[config.mk]
export PLATFORM = ihp-sg13g2
export DESIGN_NAME = fetch_stage_flat
export DESIGN_NICKNAME = d
export VERILOG_FILES = /design/src/rtl/fetch_stage_if.sv /design/src/rtl/fetch_stage.sv /design/src/flat_wrapper.sv
export SDC_FILE = /design/constraint.sdc
export NUM_CORES = 1
export LEC_CHECK = 0
export ABC_AREA = 1
export BUFFER_PORTS_ARGS = -buffer_cell sg13g2_buf_2
export CELL_PAD_IN_SITES_DETAIL_PLACEMENT = 2
export CELL_PAD_IN_SITES_GLOBAL_PLACEMENT = 2
export CORE_MARGIN = 24
export CORE_UTILIZATION = 28
export CTS_BUF_LIST = sg13g2_buf_8
export CTS_CLUSTER_DIAMETER = 60
export DETAILED_ROUTE_END_ITERATION = 16
export HOLD_SLACK_MARGIN = 0.02
export PLACE_DENSITY_LB_ADDON = 0.1
export SLEW_MARGIN = 20
export SYNTH_ARGS = -nofsm -noshare
export SYNTH_HDL_FRONTEND = slang
export SYNTH_SLANG_ARGS = --single-unit
[constraint.sdc]
create_clock -name clk -period 2.3 [get_ports clk]
set_clock_uncertainty 0.15 [all_clocks]
set_input_delay 0 -clock clk [delete_from_list [all_inputs] [get_ports clk]]
set_output_delay 0 -clock clk [all_outputs]
set_load 0.005 [all_outputs]
[src/rtl/fetch_stage_if.sv]
// Instruction-memory port of the fetch stage: a request strobe plus address out,
// a response strobe plus data back.
interface fetch_stage_if;
    logic        IMemReq;
    logic [31:0] IMemAddr;
    logic        IMemValid;
    logic [31:0] IMemRdata;

    // Handshake: IMemReq is a one-cycle strobe with IMemAddr valid in that cycle.
    // The memory returns exactly one IMemValid pulse, carrying IMemRdata, at least
    // one cycle later. There is no ready signal, and at most one request is
    // outstanding at any time.
    modport master (output IMemReq, IMemAddr, input IMemValid, IMemRdata);
    modport slave  (input IMemReq, IMemAddr, output IMemValid, IMemRdata);
endinterface

[src/rtl/fetch_stage.sv]
// RISC-V instruction-fetch stage: owns the PC and drives a single-outstanding imem port.
// Optional FETCH_PERF_EN adds FetchCount/StallCount performance counters.
module fetch_stage #(
    parameter logic [31:0] RESET_PC  = 32'h0000_0000,
    parameter logic [31:0] NOP_INSTR = 32'h0000_0013
) (
    input  logic                 clk,
    input  logic                 rst_n,
    input  logic                 Stall,
    input  logic                 PCSrcE,
    input  logic [31:0]          PCTargetE,
    fetch_stage_if.master        imem,
    output logic [31:0]          InstrF,
    output logic [31:0]          PCPlus4F,
    output logic [31:0]          PCF,
    output logic                 FetchValidF,
    output logic [1:0]           o_dbg_state
`ifdef FETCH_PERF_EN
    ,
    output logic [31:0]          FetchCount,
    output logic [31:0]          StallCount
`endif
);

    typedef enum logic [1:0] {
        S_REQ  = 2'd0,
        S_WAIT = 2'd1,
        S_HOLD = 2'd2,
        S_DROP = 2'd3
    } state_t;

    state_t      r_state;
    state_t      w_next_state;
    logic [31:0] r_pc;
    logic [31:0] w_next_pc;
    logic [31:0] r_instr;
    logic        r_valid;
    logic        w_next_valid;
    logic        w_capture;
    logic        w_req;
    logic        w_consume;
    logic [31:0] w_target;
    logic [31:0] w_pc_plus4;

    assign w_target   = PCTargetE & 32'hFFFF_FFFC;
    assign w_pc_plus4 = r_pc + 32'd4;
    assign w_consume  = r_valid && !Stall && !PCSrcE;

    always_ff @(posedge clk or negedge rst_n) begin
        if (!rst_n) begin
            r_state <= S_REQ;
            r_pc    <= RESET_PC;
            r_instr <= NOP_INSTR;
            r_valid <= 1'b0;
        end else begin
            r_state <= w_next_state;
            r_pc    <= w_next_pc;
            r_valid <= w_next_valid;
            if (w_capture) begin
                r_instr <= imem.IMemRdata;
            end
        end
    end

    // A redirect always wins; a response that races it is simply not captured.
    always_comb begin
        w_next_state = r_state;
        w_next_pc    = r_pc;
        w_next_valid = r_valid;
        w_capture    = 1'b0;
        w_req        = 1'b0;
        case (r_state)
            S_REQ: begin
                if (PCSrcE) begin
                    w_next_pc = w_target;
                end else begin
                    w_req        = 1'b1;
                    w_next_state = S_WAIT;
                end
            end
            S_WAIT: begin
                if (PCSrcE) begin
                    w_next_pc    = w_target;
                    w_next_state = imem.IMemValid ? S_REQ : S_DROP;
                end else if (imem.IMemValid) begin
                    w_capture    = 1'b1;
                    w_next_valid = 1'b1;
                    w_next_state = S_HOLD;
                end
            end
            S_HOLD: begin
                if (PCSrcE) begin
                    w_next_pc    = w_target;
                    w_next_valid = 1'b0;
                    w_next_state = S_REQ;
                end else if (!Stall) begin
                    w_next_pc    = w_pc_plus4;
                    w_next_valid = 1'b0;
                    w_next_state = S_REQ;
                end
            end
            S_DROP: begin
                if (PCSrcE) begin
                    w_next_pc = w_target;
                end
                if (imem.IMemValid) begin
                    w_next_state = S_REQ;
                end
            end
            default: begin
                w_next_state = S_REQ;
                w_next_valid = 1'b0;
            end
        endcase
    end

    // The request strobe is masked during reset because the FSM sits in S_REQ there.
    assign imem.IMemReq  = w_req & rst_n;
    assign imem.IMemAddr = r_pc;

    assign PCF         = r_pc;
    assign PCPlus4F    = w_pc_plus4;
    assign FetchValidF = r_valid;
    assign InstrF      = r_valid ? r_instr : NOP_INSTR;
    assign o_dbg_state = r_state;

`ifdef FETCH_PERF_EN
    logic [31:0] r_fetch_count;
    logic [31:0] r_stall_count;

    always_ff @(posedge clk or negedge rst_n) begin
        if (!rst_n) begin
            r_fetch_count <= 32'd0;
            r_stall_count <= 32'd0;
        end else begin
            if (w_consume) begin
                r_fetch_count <= r_fetch_count + 32'd1;
            end
            if (r_valid && Stall && !PCSrcE) begin
                r_stall_count <= r_stall_count + 32'd1;
            end
        end
    end

    assign FetchCount = r_fetch_count;
    assign StallCount = r_stall_count;
`else
    logic w_unused_consume;
    assign w_unused_consume = w_consume;
`endif

    // A response is only legal while a request is outstanding.
    a_no_stray_response: assert property (
        @(posedge clk) disable iff (!rst_n)
        imem.IMemValid |-> (r_state == S_WAIT || r_state == S_DROP)
    );

endmodule

[src/flat_wrapper.sv]
// flat-port wrapper written by rule: the top's interface ports become plain ports
module fetch_stage_flat 
#(
    parameter logic [31:0] RESET_PC  = 32'h0000_0000,
    parameter logic [31:0] NOP_INSTR = 32'h0000_0013
)
  (clk, rst_n, Stall, PCSrcE, PCTargetE, InstrF, PCPlus4F, PCF, FetchValidF, o_dbg_state, imem_IMemReq, imem_IMemAddr, imem_IMemValid, imem_IMemRdata);
  fetch_stage_if imem_i ();
  input  logic clk;
  input  logic rst_n;
  input  logic Stall;
  input  logic PCSrcE;
  input  logic [31:0] PCTargetE;
  output logic [31:0] InstrF;
  output logic [31:0] PCPlus4F;
  output logic [31:0] PCF;
  output logic FetchValidF;
  output logic [1:0] o_dbg_state;
  output wire logic [$bits(imem_i.IMemReq)-1:0] imem_IMemReq;
  output wire logic [$bits(imem_i.IMemAddr)-1:0] imem_IMemAddr;
  input wire logic [$bits(imem_i.IMemValid)-1:0] imem_IMemValid;
  input wire logic [$bits(imem_i.IMemRdata)-1:0] imem_IMemRdata;
  assign imem_IMemReq = imem_i.IMemReq;
  assign imem_IMemAddr = imem_i.IMemAddr;
  assign imem_i.IMemValid = imem_IMemValid;
  assign imem_i.IMemRdata = imem_IMemRdata;
  fetch_stage #(.RESET_PC(RESET_PC), .NOP_INSTR(NOP_INSTR)) u_core (.clk(clk), .rst_n(rst_n), .Stall(Stall), .PCSrcE(PCSrcE), .PCTargetE(PCTargetE), .imem(imem_i), .InstrF(InstrF), .PCPlus4F(PCPlus4F), .PCF(PCF), .FetchValidF(FetchValidF), .o_dbg_state(o_dbg_state));
endmodule
==> results of run 1 <==
==> worst register-to-register path: cells and delay by family, from the launching register on <==
kind	cells	stage delay [ns]
buffers and inverters	1	0.12
flip-flops	1	0.21
AND/OR/NAND/NOR	12	1.45
==> how the worst max path moves through the flow <==
stage          slack [ns]           from             end
3_3_place_gp          0.1  u_core.PCF[2]  u_core.PCF[31]
4_1_cts            -0.003  u_core.PCF[2]    PCPlus4F[30]
3_5_place_dp        -0.04  u_core.PCF[2]  u_core.PCF[29]
2_1_floorplan        0.36  u_core.PCF[2]  u_core.PCF[30]
5_1_grt              0.02  u_core.PCF[5]    PCPlus4F[31]
6_report             0.20  u_core.PCF[3]    PCPlus4F[28]
==> timing repair <==
item / 4_1_cts / 5_1_grt
setup buffers: 1 / 15
hold buffers: 69 / 0
pin swaps: 1 / 9
resized for setup: 1 / 5
endpoints found under the hold margin: 70 / 0
setup endpoints to repair: 6 / 19
==> cells in the mapped netlist, drive strengths merged <==
library cell / instances / area share, %
dfrbpq: 65 / 47
a22oi: 4 / 0.64
nand4: 4 / 0.64
a221oi: 7 / 1.5
o21ai: 46 / 6.2
a21o: 2 / 0.38
nor2: 38 / 4.1
buf: 52 / 6.3
xor2: 3 / 0.64
nand3: 9 / 1.2
nand2b: 2 / 0.27
nor2b: 4 / 0.54
nor3: 13 / 2.1
mux2: 29 / 7.8
a21oi: 17 / 2.3
nand2: 79 / 8.6
xnor2: 11 / 2.4
inv: 89 / 7.2
tielo: 1 / 0.11
==> final cells by class <==
cell class                 count  area [µm²]
sequential                    65        3190
fill                        1595       13300
multi-input combinational    268        2670
clock buffer                  17         401
timing repair buffer         316        3290
clock inverter                15        81.6
inverter                      89         486
tie                            6        43.5
==> power groups by stage <==
stage	sequential (W)	clock, W	combinational (W)
after CTS	0.00227	0.000950	0.00135
after floorplan	0.00222	0	0.000643
after global placement	0.00227	0	0.00124
after detailed placement	0.00229	0	0.00125
final	0.00227	0.000931	0.00135
after global routing	0.00231	0.00101	0.00150
==> registers in the layout (all words and copies together) (netlist names) <==
register,count
u_core.r_instr,32
u_core.FetchValidF,1
u_core.PCF,30
u_core.o_dbg_state,2
==> metrics by stage <==
stage / instances / setup WS, ns / TNS [ns] / utilization [%]
after detailed placement: 659 / -0.0442 / -0.0702 / 35.8
after global placement: 659 / 0.0991 / 0 / 35.8
after global routing: 776 / 0.0209 / 0 / 43.3
final: 776 / 0.199 / 0 / 43.3
after CTS: 761 / -0.00289 / -0.00289 / 42.7
after floorplan: 480 / 0.357 / 0 / -
==> kinds of logic after synthesis <==
group                     share of synthesized area [%]
AOI/OAI and AO/OA                                  11.0
DFF                                                47.1
and+or+nand+nor                                    17.5
muxes                                              7.79
buffers and inverters                              13.5
xor gates and xnor gates                           3.01
other                                             0.107
==> metal layers <==
layer	global-route usage (%)	routed length (µm)	up-vias
Metal3	12.3	10800	18
Metal5	0	50	-
Metal4	0	88	3
Metal1	-	-	2102
Metal2	19.0	13200	1866
==> flow_summary_export.csv, run 1 <==
group,metric,value,unit
timing,hold_ws,0.0545,ns
global_routing,antenna_found_initial,0,
clock_tree,cts_buffers,17,
timing,period_share,91.4,%
timing,grt_setup_unrepaired,"no",
route,vias,3989,
logic_synthesis,ys_seq_area_share,47.1,%
worst_hold_path,hold_depth,3,
final_layout,drive_gt1_share,29.0,%
worst_hold_path,holdCritStartpoint,"PCSrcE",
timing,final_hold_viol_count,0,
logic_synthesis,yosys_warnings,1,
timing,tightest_slew,0.285,ns
final_layout,num-nets-final,832,
power,p_int,0.00331,W
setup_path,crit_type,"reg2out",
setup_path,crit_buf_inv,3,
power,leakage,883,nW
power,powerDensity,447,mW/mm²
power,p_sw_share,27.2,%
setup_path,reg2reg_slack,0.25,ns
worst_hold_path,hold_path_class,"in2reg",
worst_hold_path,min_to,"u_core.PCF[6]",
final_layout,most-common-layout-cells,"buf_2 (195), inv_1 (103), nand2_1 (76)",
outcome,outcome,"finished with violations",
floorplan,core,0.0234,mm²
run,drv_cap,0,
power,p_comb_share,29.6,%
floorplan,io-pin-count,201,
power,ir_drop,0.00552,V
clock_tree,clock_sinks,65,
global_routing,grt_use_total,7.66,%
route,wl_per_cell,31.1,µm
power,switchingPower,0.00124,W
clock_tree,h-tree-depth,4,
setup_path,cp.depth,12,
floorplan,tap_cells,0,
logic_synthesis,ys_seq_elements,65,
power,power_frac_clock,20.5,%
global_routing,grt-ovfl-total,0,
outcome,failed_checks,"fanout limit",
floorplan,die_area,0.0413,mm²
logic_synthesis,synth_cell_type_count,23,
logic_synthesis,syn_avg_cell_area,14.2,µm²
placement,place_area,0.00839,mm²
final_layout,final_common_cell,"buf_2",
global_routing,grt_pass1_wl,35.2,mm
setup_path,r2r_start,"u_core.PCF[3]",
placement,port_buffers,192,
setup_path,cp-start-kind,"register",
clock_tree,clk_pin_slew_worst_paths,0.03,ns
floorplan,start_util,28.8,%
floorplan,rows,40,
clock_tree,cts_tree,"done",
route,routed_via_density,5.14,
timing,drv_fanout,1,
logic_synthesis,synth_area,0.00676,mm²
clock_tree,clk_path_buf_depth,2,
route,dr.first_iter.drc_count,105,
setup_path,r2r_end,"u_core.PCF[28]",
setup_path,cp.required,2.15,ns
timing,period_needed,2.10,ns
final_layout,syn2layout_area_growth,50.3,%
timing,maxSlewViolCount,0,
floorplan,die_w,203,µm
power,p_seq_share,49.9,%
clock_tree,clockRootBuffer,"buf_8",
setup_path,cp_max_fo,5,
final_layout,final_cell_area,0.0102,mm²
setup_path,crit_family,"simple AND/OR/NAND/NOR gates",
route,ant_nets,0,
timing,slew_headroom,88.6,%
placement,dpl.hpwl,18.9,mm
clock_tree,insertion_delay,0.23,ns
setup_path,cpPeakStageDelay,0.21,ns
timing,setup_viol,0,
setup_path,critPathSlowestCell,"dfrbpq_2",
route,firstDrtPassIters,4,
floorplan,die_y,203,µm
setup_path,worst_ep_arrival_time,1.95,ns
global_routing,grt_max_degree,17,
power,p_total,0.00454,W
final_layout,n_antenna_cell,0,
setup_path,path_cells,"nand2_2, nor3_2, nand4_1, buf_2, nor3_2, nand4_1, nor3_2, nand4_1, nand2_1, nand2_1, inv_1, buf_2",
global_routing,grt_pass1_vias,4575,
route,wl,24.1,mm
setup_path,worstRegToRegCells,13,
route,route.detailed.drc,0,
timing,max_freq,476,MHz
logic_synthesis,postSynthCellCount,475,
placement,gp_congestion,0.583,
setup_path,worstSetupEndpointType,"primary output",
Power figures use the tool's default switching activity.
==> run 2: changes to the inputs <==
HOLD_SLACK_MARGIN = 0.12   (was 0.02)
==> flow_summary_export.csv, run 2 (synthesis results as in run 1) <==
group,metric,value,unit
clock_tree,clock_sinks,65,
global_routing,grt_use_total,7.80,%
timing,setup_ws,0.149,ns
clock_tree,clockRootBuffer,"buf_8",
global_routing,grt-ovfl-total,0,
global_routing,grt_pass1_wl,35.8,mm
timing,max_freq,465,MHz
clock_tree,insertion_delay,0.23,ns
route,ant_nets,0,
setup_path,worst_ep_arrival_time,2.11,ns
setup_path,startpoint,"u_core.o_dbg_state[1]",
floorplan,die_w,203,µm
timing,period_needed,2.15,ns
power,powerDensity,447,mW/mm²
final_layout,final_cell_area,0.0103,mm²
power,power_frac_clock,20.1,%
floorplan,start_util,28.8,%
setup_path,cp_max_fo,6,
floorplan,die_y,203,µm
route,wl_per_cell,31.3,µm
power,p_sw_share,27.1,%
outcome,failed_checks,"fanout limit",
final_layout,num-nets-final,841,
floorplan,io-pin-count,201,
route,wl,24.5,mm
final_layout,drive_gt1_share,28.7,%
worst_hold_path,holdCritStartpoint,"u_core.r_instr[4]",
global_routing,grt_pass1_vias,4651,
worst_hold_path,min_to,"u_core.r_instr[4]",
final_layout,regMostFlops,"u_core.r_instr",
clock_tree,clk_path_buf_depth,2,
worst_hold_path,hold_depth,2,
final_layout,largest_reg_flops,32,
placement,pre_cts_slack,-0.0442,ns
worst_hold_path,hold_path_class,"reg2reg",
setup_path,r2r_end,"u_core.FetchValidF",
setup_path,worstRegToRegCells,8,
route,routed_via_density,5.23,
timing,drv_fanout,1,
clock_tree,clk_pin_slew_worst_paths,0.03,ns
timing,setup_viol,0,
route,dr.first_iter.drc_count,136,
power,ir_drop,0.00518,V
power,p_comb_share,30.6,%
floorplan,die_area,0.0413,mm²
floorplan,rows,40,
timing,grt_setup_unrepaired,"yes",
placement,place_inst,659,
timing,final_hold_viol_count,0,
placement,dpl.hpwl,18.9,mm
setup_path,crit_type,"reg2reg",
setup_path,worstSetupEndpointType,"register",
final_layout,n_antenna_cell,0,
floorplan,tap_cells,0,
placement,gp_congestion,0.583,
clock_tree,cts_buffers,17,
timing,tns,0,ns
power,leakage,875,nW
global_routing,grt_max_degree,17,
placement,place_area,0.00839,mm²
floorplan,core,0.0234,mm²
setup_path,cp-start-kind,"register",
final_layout,syn2layout_area_growth,52.8,%
final_layout,final_common_cell,"buf_2",
setup_path,cp.required,2.26,ns
route,firstDrtPassIters,4,
global_routing,antenna_found_initial,0,
clock_tree,cts_tree,"done",
outcome,outcome,"finished with violations",
final_layout,fin_cells,785,
setup_path,reg2reg_slack,0.15,ns
placement,port_buffers,192,
power,p_int,0.00336,W
timing,maxSlewViolCount,0,
timing,tightest_slew,0.277,ns
timing,period_share,93.5,%
setup_path,r2r_start,"u_core.o_dbg_state[1]",
route,route.detailed.drc,0,
final_layout,most-common-layout-cells,"buf_2 (194), inv_1 (103), dlygate4sd3_1 (80)",
power,p_seq_share,49.3,%
clock_tree,h-tree-depth,4,
timing,slew_headroom,89.0,%
power,switchingPower,0.00125,W
run,drv_cap,0,
route,vias,4102,
## run 2: changes by cell type in the layout (fill, tap and decap cells not counted)
cell,before,now
nand2_2,3,4
buf_2,195,194
dlygate4sd3_1,69,80
nand2_1,76,75
buf_1,51,50
## run 2: final cells by class
| cell class | count | area, µm² |
|---|---|---|
| Fill cell | 1590 | 13100 |
| Timing Repair Buffer | 325 | 3450 |
| Sequential cell | 65 | 3190 |
| Multi-Input combinational cell | 268 | 2670 |
| Inverter | 89 | 486 |
| Clock buffer | 17 | 401 |
| Clock inverter | 15 | 81.6 |
| Tie cell | 6 | 43.5 |
## run 2: how the worst max path moves through the flow
stage / endpoint / cells past startpoint
global placement: u_core.PCF[31] / 12
detailed placement: u_core.PCF[29] / 12
CTS: PCPlus4F[30] / 12
global route: PCPlus4F[30] / 13
floorplan: u_core.PCF[30] / 13
finish: u_core.FetchValidF / 8
## run 2: metrics by stage
step / hold WS (ns) / utilization, % / power [W]
floorplan: -0.0906 / - / 0.00286
global placement: -0.00642 / 35.8 / 0.00351
detailed placement: -0.00175 / 35.8 / 0.00354
CTS: 0.142 / 43.4 / 0.00463
global route: 0.163 / 44.0 / 0.00489
finish: 0.150 / 44.0 / 0.00461
## run 2: timing repair
item                       4_1_cts  5_1_grt
pin swaps                        1        9
setup endpoints to repair        6       21
gates resized for setup          1        5
hold buffers                    79        1
setup buffers                    1       13
hold endpoints to repair        76        1
## run 2: layer usage
layer	routed length, µm	vias to the layer above	global-route usage (%)
Metal5	0	-	0
Metal4	261	0	0.116
Metal3	11000	23	12.6
Metal2	13300	1960	19.2
Metal1	-	2119	-
## run 2: critical path: stages, from the launching register on
cell and delay, ns:
dfrbpq_1 0.24, inv_1 0.12, nor2_1 0.14, nand2_1 0.24
inv_2 0.16, a221oi_1 0.10, dlygate4sd3_1 0.42, o21ai_1 0.08
dlygate4sd3_1 0.38
## run 2: power groups by stage
stage | clock network (W) | logic, W | registers [W]
after CTS | 0.000950 | 0.00141 | 0.00227
final | 0.000927 | 0.00141 | 0.00227
after global placement | 0 | 0.00124 | 0.00227
after global routing | 0.00100 | 0.00157 | 0.00232
after detailed placement | 0 | 0.00125 | 0.00229
after floorplan | 0 | 0.000643 | 0.00222
==> run 3: changes to the inputs <==
CTS_BUF_LIST = default   (was sg13g2_buf_8)
TNS_END_PERCENT = 100   (was default)
==> flow_summary_export.csv, run 3 (synthesis results as in run 1) <==
group,metric,value,unit
setup_path,cp-start-kind,"register",
final_layout,fin_cells,822,
placement,gp_congestion,0.583,
power,leakage,842,nW
floorplan,die_area,0.0413,mm²
setup_path,crit_type,"reg2reg",
floorplan,core,0.0234,mm²
clock_tree,cts_buffers,17,
final_layout,most-common-layout-cells,"buf_2 (193), dlygate4sd3_1 (119), inv_1 (102)",
route,wl_per_cell,34.1,µm
worst_hold_path,holdCritStartpoint,"imem_IMemRdata[26]",
route,routed_via_density,5.27,
timing,tightest_slew,0.269,ns
setup_path,r2r_end,"u_core.FetchValidF",
clock_tree,clk_pin_slew_worst_paths,0.03,ns
clock_tree,clk_path_buf_depth,2,
power,ir_drop,0.00707,V
route,vias,4330,
setup_path,cp.required,2.32,ns
worst_hold_path,hold_path_class,"in2reg",
worst_hold_path,min_to,"u_core.r_instr[26]",
setup_path,worstSetupEndpointType,"register",
setup_path,worstRegToRegCells,8,
final_layout,final_cell_area,0.0113,mm²
timing,max_freq,465,MHz
clock_tree,insertion_delay,0.30,ns
route,wl,28.1,mm
timing,setup_viol,0,
placement,dpl.hpwl,18.9,mm
timing,maxSlewViolCount,0,
final_layout,seqCellArea,0.00319,mm²
final_layout,drive_gt1_share,27.9,%
final_layout,num-fill-cells,1515,
worst_hold_path,hold_depth,3,
outcome,failed_checks,"fanout limit",
global_routing,grt_max_degree,17,
setup_path,path_cells,"inv_1, nor2_1, nand2_2, inv_2, a221oi_1, dlygate4sd3_1, o21ai_1, dlygate4sd3_1",
floorplan,die_y,203,µm
power,p_comb_share,29.3,%
floorplan,io-pin-count,201,
global_routing,antenna_found_initial,0,
global_routing,grt-ovfl-total,0,
floorplan,die_w,203,µm
final_layout,final_common_cell,"buf_2",
setup_path,cpPeakStageDelay,0.45,ns
setup_path,worst_ep_arrival_time,2.17,ns
power,powerDensity,481,mW/mm²
final_layout,multiInputGateArea,0.00269,mm²
power,switchingPower,0.00147,W
run,drv_cap,0,
power,p_seq_share,42.3,%
floorplan,start_util,28.8,%
timing,drv_fanout,1,
placement,port_buffers,192,
power,p_sw_share,26.9,%
global_routing,grt_use_total,8.88,%
clock_tree,h-tree-depth,4,
route,firstDrtPassIters,4,
timing,hold_ws,0.127,ns
clock_tree,clockRootBuffer,"buf_8",
power,power_frac_clock,28.4,%
clock_tree,cts_tree,"done",
setup_path,cp_max_fo,6,
setup_path,critPathSlowestCell,"dlygate4sd3_1",
outcome,outcome,"finished with violations",
setup_path,r2r_start,"u_core.o_dbg_state[1]",
floorplan,tap_cells,0,
floorplan,rows,40,
final_layout,num-nets-final,878,
global_routing,grt_pass1_wl,40.4,mm
power,p_int,0.00397,W
timing,period_needed,2.15,ns
setup_path,reg2reg_slack,0.15,ns
timing,period_share,93.4,%
placement,place_inst,659,
route,dr.first_iter.drc_count,193,
clock_tree,clock_sinks,65,
setup_path,cp_common_cell,"dlygate4sd3_1",
timing,grt_setup_unrepaired,"yes",
route,ant_nets,0,
placement,place_area,0.00839,mm²
timing,slew_headroom,89.3,%
final_layout,n_antenna_cell,0,
final_layout,regMostFlops,"u_core.r_instr",
final_layout,largest_reg_flops,32,
route,route.detailed.drc,0,
global_routing,grt_pass1_vias,4843,
timing,final_hold_viol_count,0,
final_layout,syn2layout_area_growth,67.5,%
## run 3: cell count changes in the layout (fill, tap and decap cells not counted), moves of 2 or more
cell,delta
nand2_1,-2
dlygate4sd3_1,+39
nand2_2,+2
buf_16,+16
buf_8,-16
## run 3: how the worst max path moves through the flow
stage	startpoint	endpoint	slack (ns)	depth (start not counted)
final	u_core.o_dbg_state[1]	u_core.FetchValidF	0.15	8
after global routing	u_core.PCF[2]	PCPlus4F[28]	-0.02	12
after floorplan	u_core.PCF[2]	u_core.PCF[30]	0.36	13
after global placement	u_core.PCF[2]	u_core.PCF[31]	0.1	12
after detailed placement	u_core.PCF[2]	u_core.PCF[29]	-0.04	12
after CTS	u_core.PCF[2]	PCPlus4F[28]	0.02	12
## run 3: layer usage
metal | track usage (%) | wire, µm | vias to the layer above
Metal4 | 0.296 | 595 | 0
Metal1 | - | - | 2196
Metal5 | 0 | 0 | -
Metal2 | 23.6 | 16000 | 2092
Metal3 | 12.8 | 11500 | 42
## run 3: power by group through the flow
stage                     clock, W  sequential (W)  combinational (W)
after floorplan                  0         0.00222           0.000643
after global placement           0         0.00227            0.00124
after detailed placement         0         0.00229            0.00125
after CTS                  0.00154         0.00227            0.00153
after global routing       0.00162         0.00234            0.00175
final                      0.00154         0.00230            0.00159
## run 3: through the flow
stage               TNS, ns  power (W)  worst slack (ns)  utilization [%]
floorplan                 0    0.00286             0.357                -
global placement          0    0.00351            0.0991             35.8
detailed placement  -0.0702    0.00354           -0.0442             35.8
CTS                       0    0.00534            0.0159             47.7
global route        -0.0367    0.00571           -0.0233             48.3
finish                    0    0.00544             0.151             48.3
## run 3: what timing repair did
item	in CTS	in global routing
hold buffers	118	1
gates resized for setup	1	10
pin swaps	3	7
setup endpoints to repair	8	22
hold endpoints to repair	88	1
setup buffers	3	10
## run 3: layout make-up
cell class	instances	area share [%]
clock inverters	15	0.722
multi-input cells	268	23.8
tie cells	6	0.385
inverters	89	4.31
flip-flops and latches	65	28.2
repair buffers	362	36.0
clock buffers	17	6.62
## run 3: worst max-delay path, delay by kind of cell (launching register included)
kind | cells | cell delay [ns]
buffers and inverters | 4 | 1.11
and+or+nand+nor | 2 | 0.30
DFF | 1 | 0.24
AOI/OAI and AO/OA | 2 | 0.23
